**src/rtl/uart_pkg.sv**
```systemverilog
// uart_pkg: shared FSM state type and default parameters for uart_rx
package uart_pkg;
    localparam int DATA_BITS_DEF = 8;
    localparam int CLKS_PER_BIT_DEF = 16;
    typedef enum logic [2:0] {
        IDLE,
        START,
        DATA,
`ifdef UART_RX_PARITY_EN
        PARITY,
`endif
        STOP,
        BREAK
    } state_t;
endpackage

```
**src/rtl/sync_2ff.sv**
```systemverilog
// sync_2ff: two-flop synchronizer for an idle-high asynchronous line
module sync_2ff (
    input  logic clk,
    input  logic reset_n,
    input  logic d,
    output logic q
);
    logic m;
    always_ff @(posedge clk or negedge reset_n)
        if (!reset_n) {q, m} <= 2'b11;
        else {q, m} <= {m, d};
endmodule

```
**src/rtl/uart_rx.sv**
```systemverilog
// uart_rx: mid-bit sampling UART receiver, 8N1 default; even parity with UART_RX_PARITY_EN
module uart_rx import uart_pkg::*; #(
    parameter int CLKS_PER_BIT = CLKS_PER_BIT_DEF,
    parameter int DATA_BITS = DATA_BITS_DEF
) (
    input  logic                 clk,
    input  logic                 reset_n,
    input  logic                 rxd,
    output logic [DATA_BITS-1:0] data,
    output logic                 valid,
    output logic                 frame_error,
    output logic                 parity_error,
    output logic                 busy
);
    localparam int CW = $clog2(CLKS_PER_BIT);
    localparam int BW = $clog2(DATA_BITS + 1);
    localparam logic [CW-1:0] HALF = CW'(CLKS_PER_BIT / 2 - 1);
    localparam logic [CW-1:0] LAST = CW'(CLKS_PER_BIT - 1);
    localparam logic [BW-1:0] NBITS = BW'(DATA_BITS - 1);
`ifdef UART_RX_PARITY_EN
    localparam state_t AFTER_DATA = PARITY;
`else
    localparam state_t AFTER_DATA = STOP;
`endif
    state_t state, state_nx;
    logic rx_s, rx_prev, tick, par_bad, valid_nx, ferr_nx;
    logic [CW-1:0] cnt;
    logic [BW-1:0] bit_cnt;
    logic [DATA_BITS-1:0] sh;
    sync_2ff u_sync (.clk(clk), .reset_n(reset_n), .d(rxd), .q(rx_s));
    // START waits half a bit so every later tick lands mid-bit
    assign tick = (state == START) ? (cnt == HALF) : (cnt == LAST);
    assign busy = state != IDLE;
    always_ff @(posedge clk or negedge reset_n)
        if (!reset_n) state <= IDLE;
        else state <= state_nx;
    always_comb begin
        state_nx = state;
        case (state)
            IDLE:    if (rx_prev && !rx_s) state_nx = START;
            START:   if (tick) state_nx = rx_s ? IDLE : DATA;
            DATA:    if (tick && bit_cnt == NBITS) state_nx = AFTER_DATA;
`ifdef UART_RX_PARITY_EN
            PARITY:  if (tick) state_nx = STOP;
`endif
            STOP:    if (tick) state_nx = rx_s ? IDLE : BREAK;
            BREAK:   if (rx_s) state_nx = IDLE;
            default: state_nx = IDLE;
        endcase
    end
    always_comb begin
        valid_nx = state == STOP && tick && rx_s && !par_bad;
        ferr_nx = state == STOP && tick && !rx_s;
    end
    always_ff @(posedge clk or negedge reset_n)
        if (!reset_n) begin
            rx_prev <= 1'b1;
            cnt <= '0;
            bit_cnt <= '0;
            sh <= '0;
            data <= '0;
            valid <= 1'b0;
            frame_error <= 1'b0;
        end else begin
            rx_prev <= rx_s;
            cnt <= (state == IDLE || state == BREAK || tick) ? '0 : cnt + 1'b1;
            bit_cnt <= (state == DATA) ? bit_cnt + BW'(tick) : '0;
            if (state == DATA && tick) sh <= {rx_s, sh[DATA_BITS-1:1]};
            if (valid_nx) data <= sh;
            valid <= valid_nx;
            frame_error <= ferr_nx;
        end
`ifdef UART_RX_PARITY_EN
    logic par_bit;
    assign par_bad = ^{sh, par_bit};
    always_ff @(posedge clk or negedge reset_n)
        if (!reset_n) begin
            par_bit <= 1'b0;
            parity_error <= 1'b0;
        end else begin
            if (state == PARITY && tick) par_bit <= rx_s;
            parity_error <= state == STOP && tick && rx_s && par_bad;
        end
`else
    assign par_bad = 1'b0;
    assign parity_error = 1'b0;
`endif
endmodule

```
**config.mk**
```make
export PLATFORM = asap7
export DESIGN_NAME = uart_rx
export DESIGN_NICKNAME = d
export VERILOG_FILES = /design/src/rtl/uart_pkg.sv /design/src/rtl/sync_2ff.sv /design/src/rtl/uart_rx.sv
export SDC_FILE = /design/constraint.sdc
export NUM_CORES = 1
export LEC_CHECK = 0
export ABC_AREA = 1
export BUFFER_PORTS_ARGS = -buffer_cell BUFx2_ASAP7_75t_R
export CAP_MARGIN = 20
export CORE_ASPECT_RATIO = 0.75
export CORE_UTILIZATION = 60
export CORNER = BC
export DETAILED_ROUTE_END_ITERATION = 12
export PLACE_DENSITY = 0.82
export REMOVE_ABC_BUFFERS = 1
export SKIP_LAST_GASP = 1
export SYNTH_ARGS = -nofsm -noshare
export SYNTH_HDL_FRONTEND = slang
export SYNTH_HIERARCHICAL = 1
export SYNTH_MINIMUM_KEEP_SIZE = 0
export SYNTH_SLANG_ARGS = --single-unit
```
**constraint.sdc**
```tcl
# times in ps, capacitances in fF
create_clock -name clk -period 350 [get_ports clk]
set_clock_uncertainty 15 [all_clocks]
set_input_delay 87.5 -clock clk [delete_from_list [all_inputs] [get_ports clk]]
set_output_delay 87.5 -clock clk [all_outputs]
set_load 10 [all_outputs]
```
# == Word-level counts from Yosys, hierarchy flattened ==
# Index checks and enable logic that the tools add are counted.
# classes
bitwise,0
eq_ne,12
muxes,11
n_lt_le_gt_ge,0
addsub,2
n_shift,0
multipliers,0
div,0
reduce_logical,12
# op_table
cell,count
$mux W3,6
$pmux W3 S5,1
$eq A4 B3 Y1 const B,2
$mux W4,2
$ne A2 B2 Y1 const B,4
$eq A3 B2 Y1 const B,2
$logic_and A1 B1 Y1,6
$reduce_and A5 Y1,1
$add A4 B1 Y4,1
$add A4 B1 Y4 const B,1
$eq A4 B4 Y1 const B,1
$eq A3 B1 Y1 const B,1
$eq A3 B3 Y1 const B,1
$logic_not A3 Y1,1
$reduce_bool A3 Y1,1
$logic_or A1 B1 Y1,2
$mux W2,1
$ne A2 B1 Y1 const B,1
$logic_not A1 Y1,1
$mux W1,1
# totals
inputBits,3
n_memories,0
latch_bits,0
out_inout_bits,12
romBits,0
reg_bits,32
ramBits,0

# == Longest topological paths before layout ==
# Gate-level depths: netlist of the first run.
# depth
word_depth,5
ltp_mapped,9
depth_no_buf,8

# == By module ==
# The synthesis of the first run kept the hierarchy.
# by_module_without_submodules
module,cells_each,seq_area_each_um2,area_each_um2,instances
uart_rx,151,11.372,22.045,1
sync_2ff,5,0.758,0.948,1

# == Worst setup path after synthesis of the first run ==
# No wires, ideal clock.
# synth_timing
path_kind,flip-flop to output port
from,reg state[2]
to,out busy
slack_ps,138.0
stages_incl_launch_ff,3
n_path_buf,0
arrival_time_ps,109.6
path_cell_list,DFFASRHQNx1 -> AND2x2 -> NAND2x1
# synth_via
elab_chain_cells,1
# synth_lines
item,line_no,rtl
from (decl),uart_rx.sv:25,"state_t state, state_nx;"
from (signal assigned),uart_rx.sv:36,else state <= state_nx;
$reduce_bool A3 Y1,uart_rx.sv:33,assign busy = state != IDLE;
to (decl),uart_rx.sv:13,output logic busy
# Every way passes these cells.

# == Worst setup path after layout of the first run ==
# Ends and elaborated chain as after synthesis.

==> flow_metrics.tcl, run 1 <==
set metrics [dict create \
    gp_congestion 0.518 \
    final_cells 239 \
    fin_crit_ps 264 \
    cts_resized 0 \
    cts_max_path_buffers 2 \
    setup_violations 0 \
    area_growth_pct 15.3 \
    clkTransAtPathRegs_ps 20 \
    io_buffer_count 13 \
    drive_gt1_share_pct 20.4 \
    clock-sinks 32 \
    hold_viol 0 \
    async_reset_ff_share_pct 100 \
    arrival_ps 162 \
    ctsHtreeMaxLevel 2 \
    grt_max_degree 33 \
    crit_path_max_fanout 5 \
    hold_path_class "flop to flop" \
    grt_pass1_wl_um 534 \
    ios 15 \
    first_iter_violations 19 \
    fmax_mhz 3780 \
    worst_hold_slack_ps 20.4 \
    firstDrtPassIters 2 \
    num_antenna_cells 0 \
    p_per_area_nw_per_um2 15100 \
    syn_area_um2 23.0 \
    crit_path_end_kind "primary output" \
    grt_pass1_vias 1202 \
    reg2reg_depth 6 \
    crit_required_ps 248 \
    yosys_most_used_dff "DFFASRHQNx1" \
    ys_seq_area_share_pct 52.8 \
    drc 0 \
    leakage_uw 0.0113 \
    core_um2 36.3 \
    cts.root.buffer_cell "BUFx2" \
    post_drt_wl_per_cell_um 1.32 \
    vias 1342 \
    fp-row-count 19 \
    layout_common_cells "DFFASRHQNx1 (32), TIEHIx1 (32), INVx1 (24), BUFx2 (19), AO21x1 (17)" \
    hpwl_um 242 \
    peakVddDrop_mv 3.52 \
    dp.cells 232 \
    avgSynthCellArea_um2 0.147 \
    rsz0062_at_grt "no" \
    n_fill_cell 204 \
    grt_overflow 0 \
    fin_crit_sh_pct 75.5 \
    setup_tns_ps 0 \
    routed_via_density 5.62 \
    cts_tree "built" \
    synth_seq_cells 32 \
    criticalPathCategory "flop to primary output" \
    cts_setup_buffers 0 \
    clk_latency_ps 36 \
    worst_slack_ps 85.7 \
    grt_util_all_layers_pct 6.38 \
    nets 204 \
    initial_core_util_pct 63.4 \
    status "complete, no violations" \
    cp-start-kind "flop" \
    max-slew-margin-rel_pct 68.5 \
    synth_cell_types 24 \
    pre_cts_ws_ps 118 \
    dieHeight_um 7.36 \
    final_max_slew_viol_count 0 \
    ant_nets 0 \
    hold_depth 1 \
    die_area_um2 67.3 \
    synth_cells 156 \
    ctsHoldBuffers 0 \
    wirelength_um 315 \
    cts_buffers 5 \
    die_x_um 9.15 \
    max_cap_viol_count 0 \
    synth_warnings 33 \
    worst_pin_slew_ps 101 \
    power_uw 400 \
]
-- layer usage --
metal / vias to the layer above / GRT usage [%] / routed length, µm
M1: 538 / - / -
M2: 723 / 15.0 / 127
M3: 67 / 11.3 / 149
M4: 14 / 2.62 / 27
M5: 0 / 2.52 / 9
M6: 0 / 0 / 0
M7: - / 0 / 0
-- flip-flops by register name, indices dropped and copies added, names as in the netlist --
name / count
sh: 8
u_sync/q: 1
frame_error: 1
data: 8
cnt: 4
rx_prev: 1
u_sync/m: 1
valid: 1
state: 3
bit_cnt: 4
-- layout make-up --
class / count / area, µm² / area share [%]
multi-input combinational: 87 / 8.84 / 33.3
timing repair buffer: 13 / 0.948 / 3.58
inverter: 29 / 1.37 / 5.17
sequential: 32 / 12.1 / 45.8
clock buffer: 7 / 0.671 / 2.53
tap: 38 / 1.11 / 4.18
tie: 33 / 1.44 / 5.45
-- where the power goes --
part | internal (µW) | total (µW) | switching, µW
combinational | 62.3 | 174 | 112
clock | 42.0 | 84.5 | 42.5
sequential | 114 | 142 | 27.4
total | 219 | 400 | 182
-- worst paths after layout --
path                                         to  slack (ps)                  from
max                                        busy          86  state[2]$_DFFE_PN0P_
min                          u_sync/q$_DFF_PN1_          20    u_sync/m$_DFF_PN1_
max reg2reg                   sh[7]$_DFFE_PN0P_         112  state[2]$_DFFE_PN0P_
min reg2reg                  u_sync/q$_DFF_PN1_          20    u_sync/m$_DFF_PN1_
max in group asynchronous    u_sync/q$_DFF_PN1_         225               reset_n
min in group asynchronous  bit_cnt[1]$_DFF_PN0_          52               reset_n
-- worst max-delay path, cell delays in order (launching register included) --
cell,delay (ps)
DFFASRHQNx1,61
AND2x2,27
NAND2x1,8
BUFx2,28
-- cell families after synthesis --
| logic type | synth area share [%] |
|---|---|
| other | 0.571 |
| and+or+nand+nor | 19.6 |
| buffers and inverters | 8.24 |
| AOI/OAI and AO/OA | 18.8 |
| DFF | 52.8 |
-- through the flow --
stage               instance area, µm²  util (%)
finish                            26.5      73.0
global route                      26.5      73.0
CTS                               26.5      73.0
detailed placement                25.8      71.2
global placement                  25.8      71.2
floorplan                         23.8         -
-- synthesized netlist by cell type (2+ instances only) --
cell / count / area, µm²
AO21x1: 17 / 1.49
INVx1: 24 / 1.05
NOR2x2: 2 / 0.292
OA21x2: 4 / 0.408
BUFx2: 2 / 0.146
BUFx6f: 2 / 0.292
DFFASRHQNx1: 32 / 12.1
AND3x1: 8 / 0.700
AOI21x1: 5 / 0.583
NOR2x1: 13 / 1.14
INVx3: 2 / 0.146
OAI21x1: 14 / 1.63
NAND2x1: 13 / 1.14
AND2x2: 4 / 0.350
TIEHIx1: 2 / 0.0875
INVx2: 3 / 0.175
NAND2x2: 2 / 0.292
(Power assumes the default switching activity.)
==> run 2: changes to the inputs <==
Settings changed: CORE_UTILIZATION 60 to 53, PLACE_DENSITY 0.82 to 0.77.
Clock period 350 ps to 230 ps, I/O delays scaled along.
==> run 2 against run 1 <==
Effect of this change: non-clock buffer count up 8; design area up 2.9%; sequential share of layout area down 1.3 points; combinational power up 78%; sequential power up 43%; clock power up 55%; via count up 4.2%; clock-buffer cell count unchanged; critical path type unchanged; critical path depth up 1; global-route usage down 0.094 points; wire length up 6.7%; setup slack worse by 78 ps.
==> flow_metrics.tcl, run 2 (same netlist as run 1, synthesis figures left out) <==
set metrics [dict create \
    cts.root.buffer_cell "BUFx2" \
    max-slew-margin-rel_pct 66.9 \
    setup_tns_ps 0 \
    nets 212 \
    routed_via_density 5.61 \
    reg.largest.list "data: 8 flops, sh: 8 flops" \
    fin_crit_sh_pct 96.8 \
    final_util_pct 66.8 \
    design_area_um2 27.3 \
    slowest_stage "DFFASRHQNx1" \
    crit_required_ps 158 \
    area_growth_pct 18.6 \
    grt_pass1_wl_um 578 \
    hold_viol 0 \
    wirelength_um 336 \
    swShare_pct 44.3 \
    p_clk_share_pct 20.4 \
    ctsHtreeMaxLevel 2 \
    power.switching_uw 285 \
    m4_length_um 41 \
    crit_path_max_fanout 4 \
    worst-path-buf-inv 2 \
    fmax_mhz 4490 \
    crit_path_end_kind "primary output" \
    dieHeight_um 7.70 \
    grt_util_all_layers_pct 6.28 \
    clock-sinks 32 \
    ant_nets 0 \
    arrival_ps 150 \
    path_common_cell "BUFx3" \
    final_max_slew_viol_count 0 \
    clk_latency_ps 36 \
    max_cap_viol_count 0 \
    power_uw 644 \
    core_um2 40.8 \
    clkTransAtPathRegs_ps 22 \
    initial_core_util_pct 56.3 \
    layout_common_cells "DFFASRHQNx1 (32), TIEHIx1 (32), INVx1 (24), BUFx2 (18), AO21x1 (17)" \
    hold_path_class "primary input to flop" \
    grt_max_degree 33 \
    wl_m3_um 156 \
    io_buffer_count 13 \
    worst_pin_slew_ps 106 \
    worst-path-stages 4 \
    post_drt_wl_per_cell_um 1.35 \
    wirelength_m2_um 131 \
    cp_top_family "flip-flops" \
    firstDrtPassIters 2 \
    die_x_um 9.61 \
    grt_pass1_vias 1313 \
    vias 1398 \
    cts_tree "built" \
    drc 0 \
    num_antenna_cells 0 \
    cp_slowest_stage_delay_ps 47 \
    reg2reg_depth 8 \
    die_area_um2 74.0 \
    rsz0062_at_grt "no" \
    gp_congestion 0.566 \
    placedInstanceArea_um2 26.4 \
    cts_max_path_buffers 2 \
    power_frac_seq_pct 31.6 \
    p_per_area_nw_per_um2 23600 \
    cp-start-kind "flop" \
    hold_depth 1 \
    cts_buffers 5 \
    status "complete, no violations" \
    first_iter_violations 37 \
    leakage_uw 0.0121 \
    criticalPathCategory "flop to primary output" \
    grt_overflow 0 \
    drive_gt1_share_pct 23.4 \
    p_int_uw 359 \
    fin_crit_ps 223 \
    ios 15 \
    hpwl_um 255 \
    setup_violations 0 \
    peakVddDrop_mv 5.46 \
    crit_chain "BUFx3 -> AND2x2 -> NAND2x1 -> BUFx3" \
    fp-row-count 20 \
    combPwrFrac_pct 48.1 \
]
==> run 2: cell types whose count changed in the layout (fill, tap and decap cells not counted), sizes merged <==
cell,change
BUF,+8
==> run 2: power by group through the flow <==
stage / Combinational [µW] / Clock, µW / Sequential (µW)
global placement: 291 / 0 / 212
global route: 322 / 139 / 206
finish: 310 / 131 / 203
detailed placement: 292 / 0 / 213
floorplan: 239 / 0 / 215
CTS: 308 / 134 / 203
==> run 2: final timing paths <==
| kind | startpoint | end | slack [ps] |
|---|---|---|---|
| max | state[0]$_DFFE_PN0P_ | busy | 7 |
| min | rxd | u_sync/m$_DFF_PN1_ | 3 |
| max reg2reg | cnt[0]$_DFF_PN0_ | data[7]$_DFFE_PN0P_ | 13 |
| min reg2reg | u_sync/m$_DFF_PN1_ | u_sync/q$_DFF_PN1_ | 20 |
| max in group asynchronous | reset_n | rx_prev$_DFF_PN1_ | 134 |
| min in group asynchronous | reset_n | cnt[1]$_DFF_PN0_ | 20 |
==> run 2: per-layer routing <==
metal  vias up  global-route usage, %  share of wire [%]
M1         554                      -                  -
M2         745                   15.0                 39
M3          87                   11.9                 46
M4          12                   2.77                 12
M5           0                   1.42                1.8
M6           0                      0                  0
M7           -                      0                  0
==> run 2: worst register-to-register path: stages (launching register included) <==
cell and delay, ps:
DFFASRHQNx1 52, INVx2 10, NAND2x2 13, NOR2x2 14, OAI21x1 14, NOR2x2 25, NAND2x2 36, NOR2x1 17
AO21x1 18
==> run 2: area by class of cell <==
class / instances / area (µm²)
repair buffers: 21 / 1.66
tie cells: 33 / 1.44
fillers: 207 / 13.5
well taps: 40 / 1.17
clock buffers: 7 / 0.671
inverters: 29 / 1.37
flip-flops and latches: 32 / 12.1
multi-input cells: 87 / 8.84
==> run 2: per-stage QoR <==
step / setup slack, ps / hold slack (ps) / instances
2_1_floorplan: 11.3 / 16.7 / 181
3_3_place_gp: 20.1 / 19.5 / 240
3_5_place_dp: 16.3 / 19.5 / 240
4_1_cts: 2.64 / 2.16 / 249
5_1_grt: 2.21 / 1.10 / 249
6_report: 7.38 / 3.07 / 249
==> run 2: what timing repair did <==
| action | CTS | global route |
|---|---|---|
| hold buffers | 0 | 0 |
| resized for setup | 0 | 1 |
| setup endpoints to repair | 1 | 1 |
| setup buffers | 2 | 0 |
==> run 3: changes to the inputs <==
Settings changed: PLACE_DENSITY 0.77 to 0.85.
==> run 3 against run 2 <==
Effect of this change: die area unchanged; highest routed layer unchanged; cell count increased by 0.80%; critical path depth unchanged; largest cell class unchanged; hold slack improved by 7.3 ps; flip-flop and latch count unchanged; via count increased by 3.9%; maximum frequency decreased by 0.71%; first-iteration DRC count decreased by 68%.
==> flow_metrics.tcl, run 3 (same netlist as run 1, synthesis figures left out) <==
set metrics [dict create \
    worst_pin_slew_ps 62.8 \
    fmax_mhz 4460 \
    p_per_area_nw_per_um2 24900 \
    combPwrFrac_pct 44.4 \
    max_cap_viol_count 0 \
    ant_nets 0 \
    routed_via_density 5.78 \
    clock-sinks 32 \
    vias 1452 \
    grt_max_degree 19 \
    swShare_pct 42.1 \
    fin_crit_ps 224 \
    power.switching_uw 292 \
    cts_max_path_buffers 2 \
    layout_common_cells "DFFASRHQNx1 (32), TIEHIx1 (32), INVx1 (24), BUFx2 (18), AO21x1 (17)" \
    final_max_slew_viol_count 0 \
    setup_tns_ps 0 \
    io_buffer_count 13 \
    first_iter_violations 12 \
    crit_path_max_fanout 4 \
    pre_cts_ws_ps 17.3 \
    hold_viol 0 \
    max-slew-margin-rel_pct 80.4 \
    slowest_stage "DFFASRHQNx1" \
    rsz0062_at_grt "no" \
    crit_chain "BUFx3 -> AND2x4 -> NAND2x1 -> BUFx6f" \
    drive_gt1_share_pct 24.2 \
    wirelength_m2_um 134 \
    die_area_um2 74.0 \
    grt_pass1_vias 1355 \
    cts.root.buffer_cell "BUFx2" \
    multiInputGateArea_um2 8.89 \
    nets 213 \
    cp_slowest_stage_delay_ps 49 \
    leakage_uw 0.0128 \
    fin_crit_sh_pct 97.5 \
    die_x_um 9.61 \
    wl_m3_um 177 \
    crit_path_end_kind "primary output" \
    cts_buffers 5 \
    reg.largest.list "data: 8 flops, sh: 8 flops" \
    ios 15 \
    hpwl_um 274 \
    power_frac_seq_pct 30.0 \
    rrSetupSlack_ps 11 \
    status "complete, no violations" \
    clkTransAtPathRegs_ps 21 \
    clk_latency_ps 37 \
    fp-row-count 20 \
    cp_top_family "flip-flops" \
    firstDrtPassIters 2 \
    post_drt_wl_per_cell_um 1.39 \
    num_antenna_cells 0 \
    setup_violations 0 \
    grt_util_all_layers_pct 6.49 \
    worst_slack_ps 5.78 \
    cp-start-kind "flop" \
    p_clk_share_pct 25.6 \
    n_fill_cell 208 \
    worst-path-buf-inv 2 \
    peakVddDrop_mv 5.81 \
    grt_overflow 0 \
    drc 0 \
    crit_required_ps 158 \
    initial_core_util_pct 56.3 \
    core_um2 40.8 \
    wirelength_um 350 \
    hold_path_class "primary input to asynchronous set/reset pin" \
    cts_tree "built" \
    m4_length_um 25 \
    area_growth_pct 20.9 \
    criticalPathCategory "flop to primary output" \
    grt_pass1_wl_um 588 \
    regArea_um2 12.1 \
    gp_congestion 0.486 \
    ctsHtreeMaxLevel 2 \
    p_int_uw 401 \
    arrival_ps 152 \
    dieHeight_um 7.70 \
]
-- run 3: changes by cell type in the layout (fill, tap and decap cells not counted) --
cell	change
BUFx12	+1
BUFx8	+1
BUFx6f	+1
AND2x4	+1
AND2x2	-1
BUFx3	-1
-- run 3: worst paths after layout --
kind / depth (start not counted) / from / end
max: 4 / state[0]$_DFFE_PN0P_ / busy
min: 1 / reset_n / sh[7]$_DFFE_PN0P_
max reg2reg: 5 / state[1]$_DFFE_PN0P_ / data[1]$_DFFE_PN0P_
min reg2reg: 1 / u_sync/m$_DFF_PN1_ / u_sync/q$_DFF_PN1_
max in group asynchronous: 2 / reset_n / bit_cnt[0]$_DFF_PN0_
min in group clk: 2 / rxd / u_sync/m$_DFF_PN1_
-- run 3: layout make-up --
cell class	instances	share of cell area, %
clock buffer	8	3.62
tie	33	5.19
sequential	32	43.6
multi-input combinational	87	32.0
inverter	29	4.93
timing repair buffer	22	6.45
tap	40	4.20
-- run 3: repair_timing --
item,CTS,global route
hold endpoints to repair,0,1
hold buffers,0,1
gates resized for setup,1,3
endpoints found under the setup margin,1,1
pin swaps,0,0
setup buffers,1,1
-- run 3: stage by stage --
step | instances | area, µm² | power (µW) | hold slack [ps] | utilization [%]
floorplan | 181 | 23.8 | 455 | 16.7 | -
global placement | 240 | 26.4 | 490 | 20.2 | 64.7
detailed placement | 240 | 26.4 | 496 | 21.2 | 64.7
CTS | 249 | 27.5 | 678 | 1.23 | 67.4
global route | 251 | 27.8 | 713 | 9.17 | 68.1
finish | 251 | 27.8 | 693 | 10.3 | 68.1
-- run 3: power by group through the flow --
stage	Clock [µW]	Sequential (µW)	Combinational, µW
after floorplan	0	215	239
after global placement	0	215	275
after detailed placement	0	217	279
after CTS	179	207	292
after global routing	184	210	320
final	178	208	308
-- run 3: metal layers --
| layer | up-vias | share of wire [%] | GRT usage, % |
|---|---|---|---|
| M7 | - | 0 | 0 |
| M4 | 17 | 7.1 | 2.60 |
| M5 | 0 | 3.4 | 2.79 |
| M1 | 557 | - | - |
| M3 | 65 | 51 | 12.9 |
| M6 | 0 | 0 | 0 |
| M2 | 813 | 38 | 13.8 |
-- run 3: worst reg2reg max path, stage delays in order (launching register included) --
cell and delay, ps:
DFFASRHQNx1 65, NAND3x2 27, AND2x4 19, NOR2x2 17, NAND2x2 35, AO21x2 30
